File: src/rtl/keypad_pkg.sv
// Shared types and constants for the 4x4 hex keypad entry path.
package keypad_pkg;

  typedef enum logic [1:0] {
    SCAN     = 2'd0,
    DEBOUNCE = 2'd1,
    HELD     = 2'd2
  } state_t;

  localparam logic [3:0] COL_RESET   = 4'b1110;
  localparam int         NUM_DIGITS  = 6;
  localparam int         VALUE_WIDTH = 24;

  function automatic logic is_onehot(input logic [3:0] v);
    return (v != 4'd0) && ((v & (v - 4'd1)) == 4'd0);
  endfunction

  function automatic logic [1:0] onehot_index(input logic [3:0] v);
    logic [1:0] idx;
    idx = 2'd0;
    for (int i = 0; i < 4; i++) begin
      if (v[i]) idx = 2'(i);
    end
    return idx;
  endfunction

endpackage

File: src/rtl/input_debounce.sv
// Two-flop synchroniser plus tick-paced stability counter for an active-low
// button; emits a one-clock strobe when the debounced level falls.
module input_debounce #(
  parameter int DEBOUNCE_TICKS = 4
) (
  input  logic clk,
  input  logic rst,
  input  logic tick,
  input  logic din_n,
  output logic fall
);

  localparam int CW = $clog2(DEBOUNCE_TICKS + 1);

  logic [1:0]    sync_reg;
  logic          stable_reg;
  logic [CW-1:0] cnt_reg;

  always_ff @(posedge clk or posedge rst) begin
    if (rst) begin
      sync_reg   <= 2'b11;
      stable_reg <= 1'b1;
      cnt_reg    <= '0;
      fall       <= 1'b0;
    end else begin
      sync_reg <= {sync_reg[0], din_n};
      fall     <= 1'b0;
      if (tick) begin
        // Count consecutive ticks where the input disagrees with the accepted level.
        if (sync_reg[1] != stable_reg) begin
          if (cnt_reg == CW'(DEBOUNCE_TICKS - 1)) begin
            stable_reg <= sync_reg[1];
            cnt_reg    <= '0;
            fall       <= stable_reg & ~sync_reg[1];
          end else begin
            cnt_reg <= cnt_reg + CW'(1);
          end
        end else begin
          cnt_reg <= '0;
        end
      end
    end
  end

endmodule

File: src/rtl/keypad_input.sv
// 4x4 hex keypad scanner with debounce, 6-digit entry and CPU read handshake.
// Define KEYPAD_BACKSPACE_EN to make key 0xF act as backspace.
module keypad_input
  import keypad_pkg::*;
#(
  parameter int          DATA_WIDTH     = 8,
  parameter int unsigned DIVISOR        = 32'hFFFF,
  parameter int          DEBOUNCE_TICKS = 4
) (
  input  logic                   i_SYS_CLOCK,
  input  logic                   i_RESET,
  input  logic [3:0]             i_ROW_n,
  output logic [3:0]             o_COL_n,
  input  logic                   i_ENTER_n,
  input  logic                   i_READ_BUS,
  output logic [DATA_WIDTH-1:0]  o_BUS,
  output logic                   o_BUS_VALID,
  output logic                   o_READY,
  output logic [VALUE_WIDTH-1:0] o_VALUE,
  output logic [2:0]             o_DIGITS
);

  localparam int CW = $clog2(DEBOUNCE_TICKS + 1);

  logic [31:0]            div_reg;
  logic                   tick;
  logic [3:0]             row_meta_reg;
  logic [3:0]             row_sync_reg;
  logic [3:0]             rows_low;
  state_t                 state_reg, state_next;
  logic [3:0]             col_reg, col_next;
  logic [CW-1:0]          cnt_reg, cnt_next;
  logic [3:0]             code_reg, code_next;
  logic                   accept;
  logic                   enter_fall;
  logic [VALUE_WIDTH-1:0] value_reg;
  logic [2:0]             digits_reg;
  logic                   ready_reg;
  logic [DATA_WIDTH-1:0]  bus_reg;
  logic                   valid_reg;
  logic [DATA_WIDTH-1:0]  bus_data;

  assign tick     = (div_reg == DIVISOR - 1);
  assign rows_low = ~row_sync_reg;

  always_ff @(posedge i_SYS_CLOCK or posedge i_RESET) begin
    if (i_RESET) begin
      div_reg      <= '0;
      row_meta_reg <= 4'hF;
      row_sync_reg <= 4'hF;
    end else begin
      div_reg      <= tick ? 32'd0 : div_reg + 32'd1;
      row_meta_reg <= i_ROW_n;
      row_sync_reg <= row_meta_reg;
    end
  end

  input_debounce #(
    .DEBOUNCE_TICKS(DEBOUNCE_TICKS)
  ) u_enter (
    .clk  (i_SYS_CLOCK),
    .rst  (i_RESET),
    .tick (tick),
    .din_n(i_ENTER_n),
    .fall (enter_fall)
  );

  always_ff @(posedge i_SYS_CLOCK or posedge i_RESET) begin
    if (i_RESET) begin
      state_reg <= SCAN;
      col_reg   <= COL_RESET;
      cnt_reg   <= '0;
      code_reg  <= 4'd0;
    end else begin
      state_reg <= state_next;
      col_reg   <= col_next;
      cnt_reg   <= cnt_next;
      code_reg  <= code_next;
    end
  end

  always_comb begin
    state_next = state_reg;
    col_next   = col_reg;
    cnt_next   = cnt_reg;
    code_next  = code_reg;
    accept     = 1'b0;
    if (tick) begin
      case (state_reg)
        SCAN: begin
          if (is_onehot(rows_low)) begin
            code_next = {onehot_index(rows_low), onehot_index(~col_reg)};
            if (DEBOUNCE_TICKS == 1) begin
              accept     = 1'b1;
              state_next = HELD;
              cnt_next   = '0;
            end else begin
              state_next = DEBOUNCE;
              cnt_next   = CW'(1);
            end
          end else begin
            col_next = {col_reg[2:0], col_reg[3]};
          end
        end
        DEBOUNCE: begin
          // Only the exact latched row counts; an extra row is treated as a bounce.
          if (rows_low == (4'b0001 << code_reg[3:2])) begin
            if (cnt_reg == CW'(DEBOUNCE_TICKS - 1)) begin
              accept     = 1'b1;
              state_next = HELD;
              cnt_next   = '0;
            end else begin
              cnt_next = cnt_reg + CW'(1);
            end
          end else begin
            state_next = SCAN;
            col_next   = {col_reg[2:0], col_reg[3]};
            cnt_next   = '0;
          end
        end
        HELD: begin
          if (rows_low == 4'd0) begin
            if (cnt_reg == CW'(DEBOUNCE_TICKS - 1)) begin
              state_next = SCAN;
              cnt_next   = '0;
            end else begin
              cnt_next = cnt_reg + CW'(1);
            end
          end else begin
            cnt_next = '0;
          end
        end
        default: begin
          state_next = SCAN;
          cnt_next   = '0;
        end
      endcase
    end
  end

  generate
    if (DATA_WIDTH > VALUE_WIDTH) begin : g_zext
      assign bus_data = {{(DATA_WIDTH - VALUE_WIDTH){1'b0}}, value_reg};
    end else begin : g_trunc
      assign bus_data = value_reg[DATA_WIDTH-1:0];
    end
  endgenerate

  always_ff @(posedge i_SYS_CLOCK or posedge i_RESET) begin
    if (i_RESET) begin
      value_reg  <= '0;
      digits_reg <= 3'd0;
      ready_reg  <= 1'b0;
      bus_reg    <= '0;
      valid_reg  <= 1'b0;
    end else if (i_READ_BUS && ready_reg) begin
      bus_reg    <= bus_data;
      valid_reg  <= 1'b1;
      ready_reg  <= 1'b0;
      value_reg  <= '0;
      digits_reg <= 3'd0;
    end else begin
      if (!i_READ_BUS) valid_reg <= 1'b0;
      if (enter_fall && !ready_reg) ready_reg <= 1'b1;
      // Once an entry is complete it stays locked until the CPU reads it.
      if (accept && !ready_reg) begin
`ifdef KEYPAD_BACKSPACE_EN
        if (code_next == 4'hF) begin
          value_reg <= {4'h0, value_reg[VALUE_WIDTH-1:4]};
          if (digits_reg != 3'd0) digits_reg <= digits_reg - 3'd1;
        end else begin
          value_reg <= {value_reg[VALUE_WIDTH-5:0], code_next};
          if (digits_reg != 3'(NUM_DIGITS)) digits_reg <= digits_reg + 3'd1;
        end
`else
        value_reg <= {value_reg[VALUE_WIDTH-5:0], code_next};
        if (digits_reg != 3'(NUM_DIGITS)) digits_reg <= digits_reg + 3'd1;
`endif
      end
    end
  end

  assign o_COL_n     = col_reg;
  assign o_BUS       = bus_reg;
  assign o_BUS_VALID = valid_reg;
  assign o_READY     = ready_reg;
  assign o_VALUE     = value_reg;
  assign o_DIGITS    = digits_reg;

endmodule
File: config.mk
export PLATFORM = ihp-sg13g2
export DESIGN_NAME = keypad_input
export DESIGN_NICKNAME = d
export VERILOG_FILES = /design/src/rtl/keypad_pkg.sv /design/src/rtl/input_debounce.sv /design/src/rtl/keypad_input.sv
export SDC_FILE = /design/constraint.sdc
export NUM_CORES = 1
export LEC_CHECK = 0
export BUFFER_PORTS_ARGS = -buffer_cell sg13g2_buf_2
export CAP_MARGIN = 20
export CORE_MARGIN = 22
export CORE_UTILIZATION = 54
export CTS_CLUSTER_SIZE = 7
export DETAILED_ROUTE_END_ITERATION = 12
export GPL_TIMING_DRIVEN = 0
export PLACE_DENSITY = 0.82
export RECOVER_POWER = 25
export SYNTH_ARGS = -nofsm -noshare
export SYNTH_HDL_FRONTEND = slang
export SYNTH_HIERARCHICAL = 1
export SYNTH_SLANG_ARGS = --single-unit
export TNS_END_PERCENT = 1
File: constraint.sdc
create_clock -name i_SYS_CLOCK -period 2.6 [get_ports i_SYS_CLOCK]
set_input_delay 0.52 -clock i_SYS_CLOCK [delete_from_list [all_inputs] [get_ports i_SYS_CLOCK]]
set_output_delay 0.52 -clock i_SYS_CLOCK [all_outputs]
set_load 0.1 [all_outputs]
==> results of run 1 <==
==> synth_stat cells, types with 7 or more instances <==
master	n
mux2_1	8
o21ai_1	45
a21oi_1	11
xnor2_1	18
nand4_1	10
nand3_1	40
nand2b_1	10
nor2_1	31
nor4_1	7
dfrbpq_1	97
xor2_1	16
nand2_1	28
inv_1	48
==> power groups by stage <==
stage / sequential (uW) / combinational [uW] / clock (uW)
floorplan: 2270 / 51.0 / 0
global placement: 2110 / 266 / 0
detailed placement: 2110 / 275 / 0
CTS: 2090 / 276 / 874
global route: 2090 / 288 / 931
finish: 2090 / 273 / 854
==> metal layers <==
metal   GRT usage  vias up  routed length, um
Metal2      0.180     1459               6990
Metal1          -     1704                  -
Metal3     0.0964       68               5400
Metal5          0        -                  0
Metal4          0        0                341
==> cells by family (layout without fill, tap and decap cells) <==
kind of cell / count (synthesis) / after routing
mux: 9 / 9
simple gates: 159 / 159
compound gates: 63 / 63
xor+xnor: 34 / 34
flops: 97 / 97
buf+inv: 61 / 167
==> worst paths after layout <==
check	startpoint	cells past startpoint	end	slack, ns
worst max-delay path	div_reg[6]$_DFF_PP0_	10	u_enter/cnt_reg[1]$_DFFE_PP0P_	0.65
worst min register to register	u_enter/sync_reg[0]$_DFF_PP1_	0	u_enter/sync_reg[1]$_DFF_PP1_	0.19
worst min-delay path	u_enter/sync_reg[0]$_DFF_PP1_	0	u_enter/sync_reg[1]$_DFF_PP1_	0.19
worst max register to register	div_reg[6]$_DFF_PP0_	10	u_enter/cnt_reg[1]$_DFFE_PP0P_	0.65
max in group asynchronous	i_RESET	5	div_reg[23]$_DFF_PP0_	1.39
min in group asynchronous	i_RESET	2	u_enter/cnt_reg[0]$_DFFE_PP0P_	0.55
==> per-stage QoR <==
| step | cells | worst slack (ns) | TNS [ns] |
|---|---|---|---|
| after floorplan | 423 | 0.317 | 0 |
| after global placement | 471 | -0.255 | -21.55 |
| after detailed placement | 497 | 0.673 | 0 |
| after CTS | 529 | 0.654 | 0 |
| after global routing | 529 | 0.531 | 0 |
| final | 529 | 0.653 | 0 |
==> final cells by class <==
cell class | instances | area (sq um) | area share
Clock buffer | 17 | 392 | 0.0439
Clock inverter | 15 | 81.6 | 0.00915
Buffer | 13 | 118 | 0.0132
Inverter | 48 | 261 | 0.0293
Timing Repair Buffer | 74 | 622 | 0.0698
Multi-Input combinational cell | 265 | 2690 | 0.302
Sequential cell | 97 | 4750 | 0.533
==> worst max-delay path: cells and delay by family, from the launching register on <==
kind	cells	cell delay, ns
flip-flops	1	0.23
AND/OR/NAND/NOR	4	0.81
AO/OA/AOI/OAI	1	0.09
buffers and inverters	4	0.55
multiplexers	1	0.14
==> qor.txt, run 1 <==
N_taps: 0
Seq pwr share: 0.649
Data required, critical path: 2.80 ns
Clock transition at path regs: 0.04 ns
Total power: 3210 uW
CP Class: reg -> reg
Post-synthesis simple-gate area fraction: 0.184
Fmax achieved: 514 MHz
CP arrival: 2.15 ns
Switch Pwr: 621 uW
Lkg Pwr: 0.375 uW
Comb pwr share: 0.085
Internal power consumption: 2590 uW
Setup-failing EPs final: 0
Clock group share of total power: 0.266
Syn_area_per_cell: 18.5 sq um
Main combinational cell family by area after synthesis: simple AND/OR/NAND/NOR gates
Fraction of layout cells with a size suffix above 1: 0.142
Final core utilization: 0.634
Post-synthesis to final-layout area growth: 14.0%
Vias in the first global route: 3244
Num CTS Buffers: 17
Clock latency at the later pin of the worst-skew pair: 0.33 ns
Cell Rows: 31
Count of cell types in the netlist: 32
Fin crit share: 0.749
Area leader, netlist: dfrbpq_1
Tot GR Track Use: 0.0664
CTS sink cnt: 97
# hold bufs at CTS: 0
Failing checks: max-fanout violations
VDD IR-drop max: 5940 uV
Via density: 6.11
Initial antenna violation count: 0
Syn_nets: 431
Slew Limit Fails: 0
Clock skew: 0.00360 ns
CP Max Fanout: 8
Resized Gates After CTS: 0
Max-cap violation count: 0
Most used cell, CP: buf_1
Die area: 0.0270 sq mm
Compound-Gate Fraction of Synth Area: 0.0758
Status: finished with violations
Worst path max stage delay: 0.29 ns
Starting density of the core: 0.557
Sequential fraction of the synthesis area: 0.607
Crit path time final: 1.95 ns
Drt drc: 0
Gp weighted congestion: 0.497
Fin area: 0.00892 sq mm
IO Count: 49
Commonest non-fill, non-tap cells in the layout: dfrbpq_1 (97), inv_1 (63), buf_2 (52)
Maximum clock path buffer count: 2
Synth Register Bits: 97
Worst slew pin tran: 0.316 ns
Fin Hold WS: 0.195 ns
Final Hold Viols: 0
Top_reg_cell synth: dfrbpq_1
Routed len/inst: 24.1 um
Worst Hold Class: reg -> reg
Global-route wire length before repair: 20600 um
Largest net degree at the start of global routing: 17
DRT antenna net count: 0
Routed WL: 12700 um
DR iter-0 viols: 159
Post-synthesis xor/xnor area fraction: 0.0631
Pwr dens: 360 mW/mm^2
Worst path cell trace: and4_1 -> nand4_1 -> or4_1 -> inv_1 -> buf_1 -> buf_1 -> buf_1 -> nand2_1 -> mux2_2 -> o21ai_1
Most common cell after layout, fill and taps aside: dfrbpq_1
Slew HR: 0.874
Port bufs: 48
Core area: 0.0141 sq mm
Postcts setup bufs: 0
Slowest CP cell: or4_1
Unrepaired setup endpoints after global routing: false
Endpoint class of the critical path: register
Total number of vias: 3231
Synth top area cells: dfrbpq_1 (61%), o21ai_1 (5.2%), nand3_1 (4.6%)
Root Buffer: buf_4
Synth top area share: 0.607
Post-Place Cell Area: 0.00845 sq mm
Drt pass-1 iters: 4
Max reg flops: 32
N_diodes: 0
HPWL after DPL: 9580 um
Die Span X: 164 um
Switching Fraction: 0.193
Max-fanout violation count: 1
Post-synthesis mux area share: 0.0211
Fill cells: 687
Cell Area, Synth: 0.00783 sq mm
Fin nets: 524
Overflow after GRT: 0
H-tree depth: 4
Die Ht: 164 um
Synth Warn #: 4
TritonCTS clock tree: built
Startpoint type of the worst setup path: register
Cell count after synthesis: 423
No activity file was read; power rests on OpenSTA's default activity.
==> run 2: changes to the inputs <==
ABC_AREA = 1   (was not set)
CORE_UTILIZATION = 52   (was 54)
PLACE_DENSITY = 0.83   (was 0.82)
clock period = 1.7 ns   (was 2.6 ns; I/O delays follow)
==> run 2 against run 1 <==
The flow still finishes with violations (max-fanout violations). Clock skew about the same. Clock power up 52%. Area after synthesis shrank 1.9%. Flip-flop and latch count unchanged. Count of clock-buffer cells in the layout is the same. Setup slack worse by 0.58 ns. Design area increased by 0.67%. Register-to-register slack worse by 0.58 ns. First-iteration DRC count decreased by 8.2%. Combinational power grew to 2.7 times the previous value.
==> qor.txt, run 2 <==
Status: finished with violations
Failing checks: max-fanout violations
Data required, critical path: 1.92 ns
Core area: 0.0142 sq mm
Reg-to-reg slack, setup: 0.07 ns
Slew Limit Fails: 0
Area leader, netlist: dfrbpq_1
WP depth: 11
Slew HR: 0.904
Overflow after GRT: 0
Max-fanout violation count: 1
Total power: 5350 uW
TritonCTS clock tree: built
Total number of vias: 3383
Top Family by Delay on Critical Path: simple AND/OR/NAND/NOR gates
Synth Register Bits: 97
Count of cell types in the netlist: 25
Largest net degree at the start of global routing: 17
Routed WL: 13500 um
Initial antenna violation count: 0
Tot GR Track Use: 0.0683
Syn_area_per_cell: 16.7 sq um
Clock skew: 0.00407 ns
Lkg Pwr: 0.381 uW
Fill cells: 683
Drt drc: 0
Unrepaired setup endpoints after global routing: true
Drt pass-1 iters: 5
Via density: 5.79
HPWL after DPL: 10200 um
Routed len/inst: 23.1 um
Top_reg_cell synth: dfrbpq_1
Final Hold Viols: 0
Most common cell after layout, fill and taps aside: dfrbpq_1
Die area: 0.0274 sq mm
Post-Place Cell Area: 0.00831 sq mm
Global-route wire length before repair: 20900 um
Register-to-Register Path Depth: 11
Cell Rows: 31
CP arrival: 1.84 ns
Synth top cells by count: dfrbpq_1 (97), nand2_1 (79), inv_1 (76)
Max-cap violation count: 0
Fin crit share: 0.958
Sequential fraction of the synthesis area: 0.619
Pwr dens: 596 mW/mm^2
Post-synthesis to final-layout area growth: 16.9%
Fin nets: 579
Die Ht: 166 um
IO Count: 49
Worst slew pin tran: 0.240 ns
Fraction of layout cells with a size suffix above 1: 0.161
Critical Path End: o_VALUE[5]$_DFFE_PP0P_
Clock transition at path regs: 0.04 ns
DRT antenna net count: 0
Port bufs: 48
Syn_nets: 469
Startpoint type of the worst setup path: register
Synth top area share: 0.619
Reg-to-Reg Start: row_sync_reg[3]$_DFF_PP1_
N_taps: 0
Fmax achieved: 614 MHz
Gp weighted congestion: 0.518
Cell count after synthesis: 461
Crit. Startpoint: row_sync_reg[3]$_DFF_PP1_
Worst reg2reg path endpoint: o_VALUE[5]$_DFFE_PP0P_
Die Span X: 166 um
Starting density of the core: 0.540
Commonest non-fill, non-tap cells in the layout: dfrbpq_1 (96), inv_1 (89), nand2_1 (79)
CTS sink cnt: 97
Worst path cell trace: nor2_1 -> nor2_1 -> nor3_1 -> nand2_1 -> inv_1 -> nand3_1 -> nand2_1 -> buf_4 -> buf_2 -> buf_4 -> o21ai_1
Vias in the first global route: 3308
Worst Hold Class: in -> reg
Synth Warn #: 4
Hold Crit Start: i_ENTER_n
VDD IR-drop max: 9670 uV
Worst path max stage delay: 0.20 ns
Count leader, synth: dfrbpq_1
Synth top area cells: dfrbpq_1 (62%), nand2_1 (7.5%), inv_1 (5.4%)
CP Max Fanout: 8
N_diodes: 0
Setup-failing EPs final: 0
Maximum clock path buffer count: 2
CP Class: reg -> reg
Cell Area, Synth: 0.00768 sq mm
Clock latency at the later pin of the worst-skew pair: 0.34 ns
DR iter-0 viols: 146
Num CTS Buffers: 17
Fin area: 0.00898 sq mm
H-tree depth: 4
Endpoint class of the critical path: register
Max reg flops: 32
Worst path bufs/invs: 4
Slowest CP cell: dfrbpq_1
Crit path time final: 1.63 ns
Root Buffer: buf_4
## run 2: changes by cell type after synthesis, sizes merged, moves of 8 or more
cell,delta
xor2,-15
nor3,+19
nand2,+55
nand3,-8
nor2,+14
xnor2,-9
nand2b,-9
inv,+29
## run 2: layer usage
layer   wire length (um)  track usage
Metal2              7450        0.180
Metal3              5680        0.102
Metal4               337     0.000508
Metal5                18            0
## run 2: logic make-up after synthesis
| logic type | Yosys count | share of synthesized area |
|---|---|---|
| AOI/OAI and AO/OA | 57 | 0.0690 |
| xor gates and xnor gates | 10 | 0.0189 |
| buffers and inverters | 87 | 0.0643 |
| DFF | 97 | 0.619 |
| muxes | 3 | 0.00709 |
| and+or+nand+nor | 207 | 0.222 |
## run 2: worst min path at each step
stage | to | slack (ns) | depth (start not counted)
finish | u_enter/sync_reg[0]$_DFF_PP1_ | 0.10 | 2
CTS | row_meta_reg[3]$_DFF_PP1_ | 0.09 | 2
detailed placement | row_sync_reg[1]$_DFF_PP1_ | 0.18 | 0
global placement | row_sync_reg[2]$_DFF_PP1_ | 0.18 | 0
floorplan | row_sync_reg[0]$_DFF_PP1_ | 0.18 | 0
global route | u_enter/sync_reg[0]$_DFF_PP1_ | 0.07 | 2
## run 2: metrics by stage
step | TNS [ns] | cells | util | hold slack (ns) | setup slack [ns]
3_5_place_dp | -1.86 | 535 | 0.584 | 0.184 | -0.131
2_1_floorplan | 0 | 461 | - | 0.184 | 0.275
5_1_grt | -0.473 | 584 | 0.631 | 0.0698 | -0.0431
6_report | 0 | 584 | 0.631 | 0.104 | 0.0711
4_1_cts | -0.170 | 569 | 0.619 | 0.0865 | -0.0363
3_3_place_gp | 0 | 509 | 0.570 | 0.185 | 0.00284
## run 2: what timing repair did
item                       in CTS  in global routing
resized for setup               6                 16
setup endpoints to repair      30                 33
hold buffers                    0                  0
pin swaps                       1                  7
setup buffers                   2                 15
gates cloned                    0                  0
## run 2: report_power, final
| group | switching (uW) | internal (uW) | total, uW |
|---|---|---|---|
| Clock | 567 | 737 | 1300 |
| Sequential | 70.1 | 3250 | 3320 |
| Combinational | 588 | 141 | 729 |
## run 2: cell type report
cell class	count	area, sq um	area share
repair buffers	91	797	0.0887
clock buffers	17	392	0.0436
multi-input cells	277	2450	0.273
flip-flops and latches	97	4750	0.529
clock inverters	15	81.6	0.00909
plain buffers	10	79.8	0.00889
inverters	77	425	0.0473
## run 2: worst register-to-register path: stages (launching register included)
cell and delay [ns]:
dfrbpq_1 0.20, nor2_1 0.13, nor2_1 0.08, nor3_1 0.12, nand2_1 0.13, inv_1 0.09
nand3_1 0.18, nand2_1 0.10, buf_4 0.14, buf_2 0.12, buf_4 0.14, o21ai_1 0.08
==> run 3: changes to the inputs <==
ABC_AREA = not set   (was 1)
==> run 3 against run 2 <==
The flow still finishes with violations (max-fanout violations). Utilization shrank 1.9 points. Setup slack worse by 0.017 ns. Via count fell by 3.0%. Critical path depth is 1 lower. Hold slack gained 0.0018 ns. Sequential share of layout area is 0.45 points lower. Routed wire length shrank 2.9%. Sequential power shrank 4%. Clock power about the same. Critical path type unchanged. Critical endpoint is now o_DIGITS[1]$_DFFE_PP0P_. Largest cell class unchanged.
==> qor.txt, run 3 (synthesis gave the netlist of run 1 again) <==
HPWL after DPL: 9770 um
Switch Pwr: 943 uW
Clock latency at the later pin of the worst-skew pair: 0.34 ns
Status: finished with violations
Final WS setup: 0.0542 ns
Vias in the first global route: 3293
Commonest non-fill, non-tap cells in the layout: dfrbpq_1 (94), inv_1 (61), buf_2 (57)
H-tree depth: 4
Max-fanout violation count: 1
Failing checks: max-fanout violations
Drt drc: 0
Drt pass-1 iters: 5
Startpoint type of the worst setup path: register
Clock group share of total power: 0.265
Tot GR Track Use: 0.0642
VDD IR-drop max: 6960 uV
Internal power consumption: 3970 uW
TritonCTS clock tree: built
Max-cap violation count: 0
Root Buffer: buf_4
Switching Fraction: 0.192
Comb pwr share: 0.085
Crit path time final: 1.65 ns
Overflow after GRT: 0
Reg area: 0.00476 sq mm
Initial antenna violation count: 0
Core area: 0.0148 sq mm
Pwr dens: 542 mW/mm^2
N_taps: 0
Final Hold Viols: 0
Clock transition at path regs: 0.04 ns
Fin crit share: 0.968
Clock skew: 0.00388 ns
Routed len/inst: 24.4 um
# hold bufs at CTS: 0
Data required, critical path: 1.91 ns
Die Ht: 167 um
Cell Rows: 32
Worst slew pin tran: 0.343 ns
Setup-failing EPs final: 0
IO Count: 49
Via density: 6.10
N_diodes: 0
Port bufs: 48
Die area: 0.0278 sq mm
DRT antenna net count: 0
CTS sink cnt: 97
Worst slack, placed: -0.220 ns
Global-route wire length before repair: 20900 um
Total number of vias: 3280
Slew Limit Fails: 0
Maximum clock path buffer count: 2
CP Class: reg -> reg
Routed WL: 13100 um
Worst Hold Class: in -> reg
Most common cell after layout, fill and taps aside: dfrbpq_1
Final core utilization: 0.612
CP arrival: 1.85 ns
Fin nets: 533
Hold path cells: 2
Fraction of layout cells with a size suffix above 1: 0.171
CP Max Fanout: 8
Die Span X: 167 um
Fill cells: 735
Fmax achieved: 608 MHz
Register-to-Register Path Depth: 10
Multi-input gate area: 0.00273 sq mm
Lkg Pwr: 0.415 uW
Unrepaired setup endpoints after global routing: true
Seq pwr share: 0.650
Slew HR: 0.863
Max reg flops: 32
Gp weighted congestion: 0.542
Starting density of the core: 0.529
Endpoint class of the critical path: register
Post-synthesis to final-layout area growth: 15.8%
Num CTS Buffers: 17
Largest net degree at the start of global routing: 17
DR iter-0 viols: 198
[run 3: worst paths after layout]
check | start | end | slack [ns]
setup reg to reg | div_reg[6]$_DFF_PP0_ | o_DIGITS[1]$_DFFE_PP0P_ | 0.05
hold reg to reg | row_meta_reg[3]$_DFF_PP1_ | row_sync_reg[3]$_DFF_PP1_ | 0.19
hold / removal | i_ENTER_n | u_enter/sync_reg[0]$_DFF_PP1_ | 0.11
setup / recovery | div_reg[6]$_DFF_PP0_ | o_DIGITS[1]$_DFFE_PP0P_ | 0.05
max in group asynchronous | i_RESET | div_reg[29]$_DFF_PP0_ | 0.81
min in group asynchronous | i_RESET | u_enter/fall$_DFF_PP0_ | 0.37
[run 3: what timing repair did]
action,4_1_cts,5_1_grt
setup buffers,3,5
setup endpoints to repair,27,34
resized for setup,6,13
pin swaps,5,3
[run 3: worst max-delay path: stages, from the launching register on]
cell and delay, ns:
dfrbpq_2 0.21, and4_2 0.23, nand4_1 0.15, buf_1 0.11
nor4_2 0.18, nand3_1 0.11, buf_2 0.13, buf_4 0.09
buf_2 0.12, o21ai_1 0.11, a22oi_1 0.07
[run 3: through the flow]
stage	cell area [sq um]	TNS (ns)	hold slack [ns]	total power, uW	cells
floorplan	7830	0	0.184	3540	423
global placement	8260	-0.586	0.184	3630	471
detailed placement	8470	-2.19	0.184	3640	499
CTS	8970	0	0.0896	4940	533
global route	9060	-0.0404	0.0693	5040	538
finish	9060	0	0.106	4910	538
[run 3: power by group through the flow]
stage | Clock, uW | Combinational (uW) | Sequential [uW]
detailed placement | 0 | 422 | 3220
global route | 1400 | 439 | 3200
finish | 1300 | 419 | 3190
floorplan | 0 | 78.0 | 3460
CTS | 1330 | 423 | 3190
global placement | 0 | 406 | 3220
[run 3: area by class of cell]
type / count / area share
sequential: 97 / 0.525
multi-input combinational: 265 / 0.301
timing repair buffer: 83 / 0.0787
clock buffer: 17 / 0.0432
inverter: 48 / 0.0292
buffer: 13 / 0.0138
clock inverter: 15 / 0.00901
[run 3: metal layers]
metal / wire [um] / vias up / track usage
Metal5: 0 / - / 0
Metal1: - / 1724 / -
Metal4: 408 / 0 / 0.00129
Metal3: 5500 / 69 / 0.0943
Metal2: 7190 / 1487 / 0.170
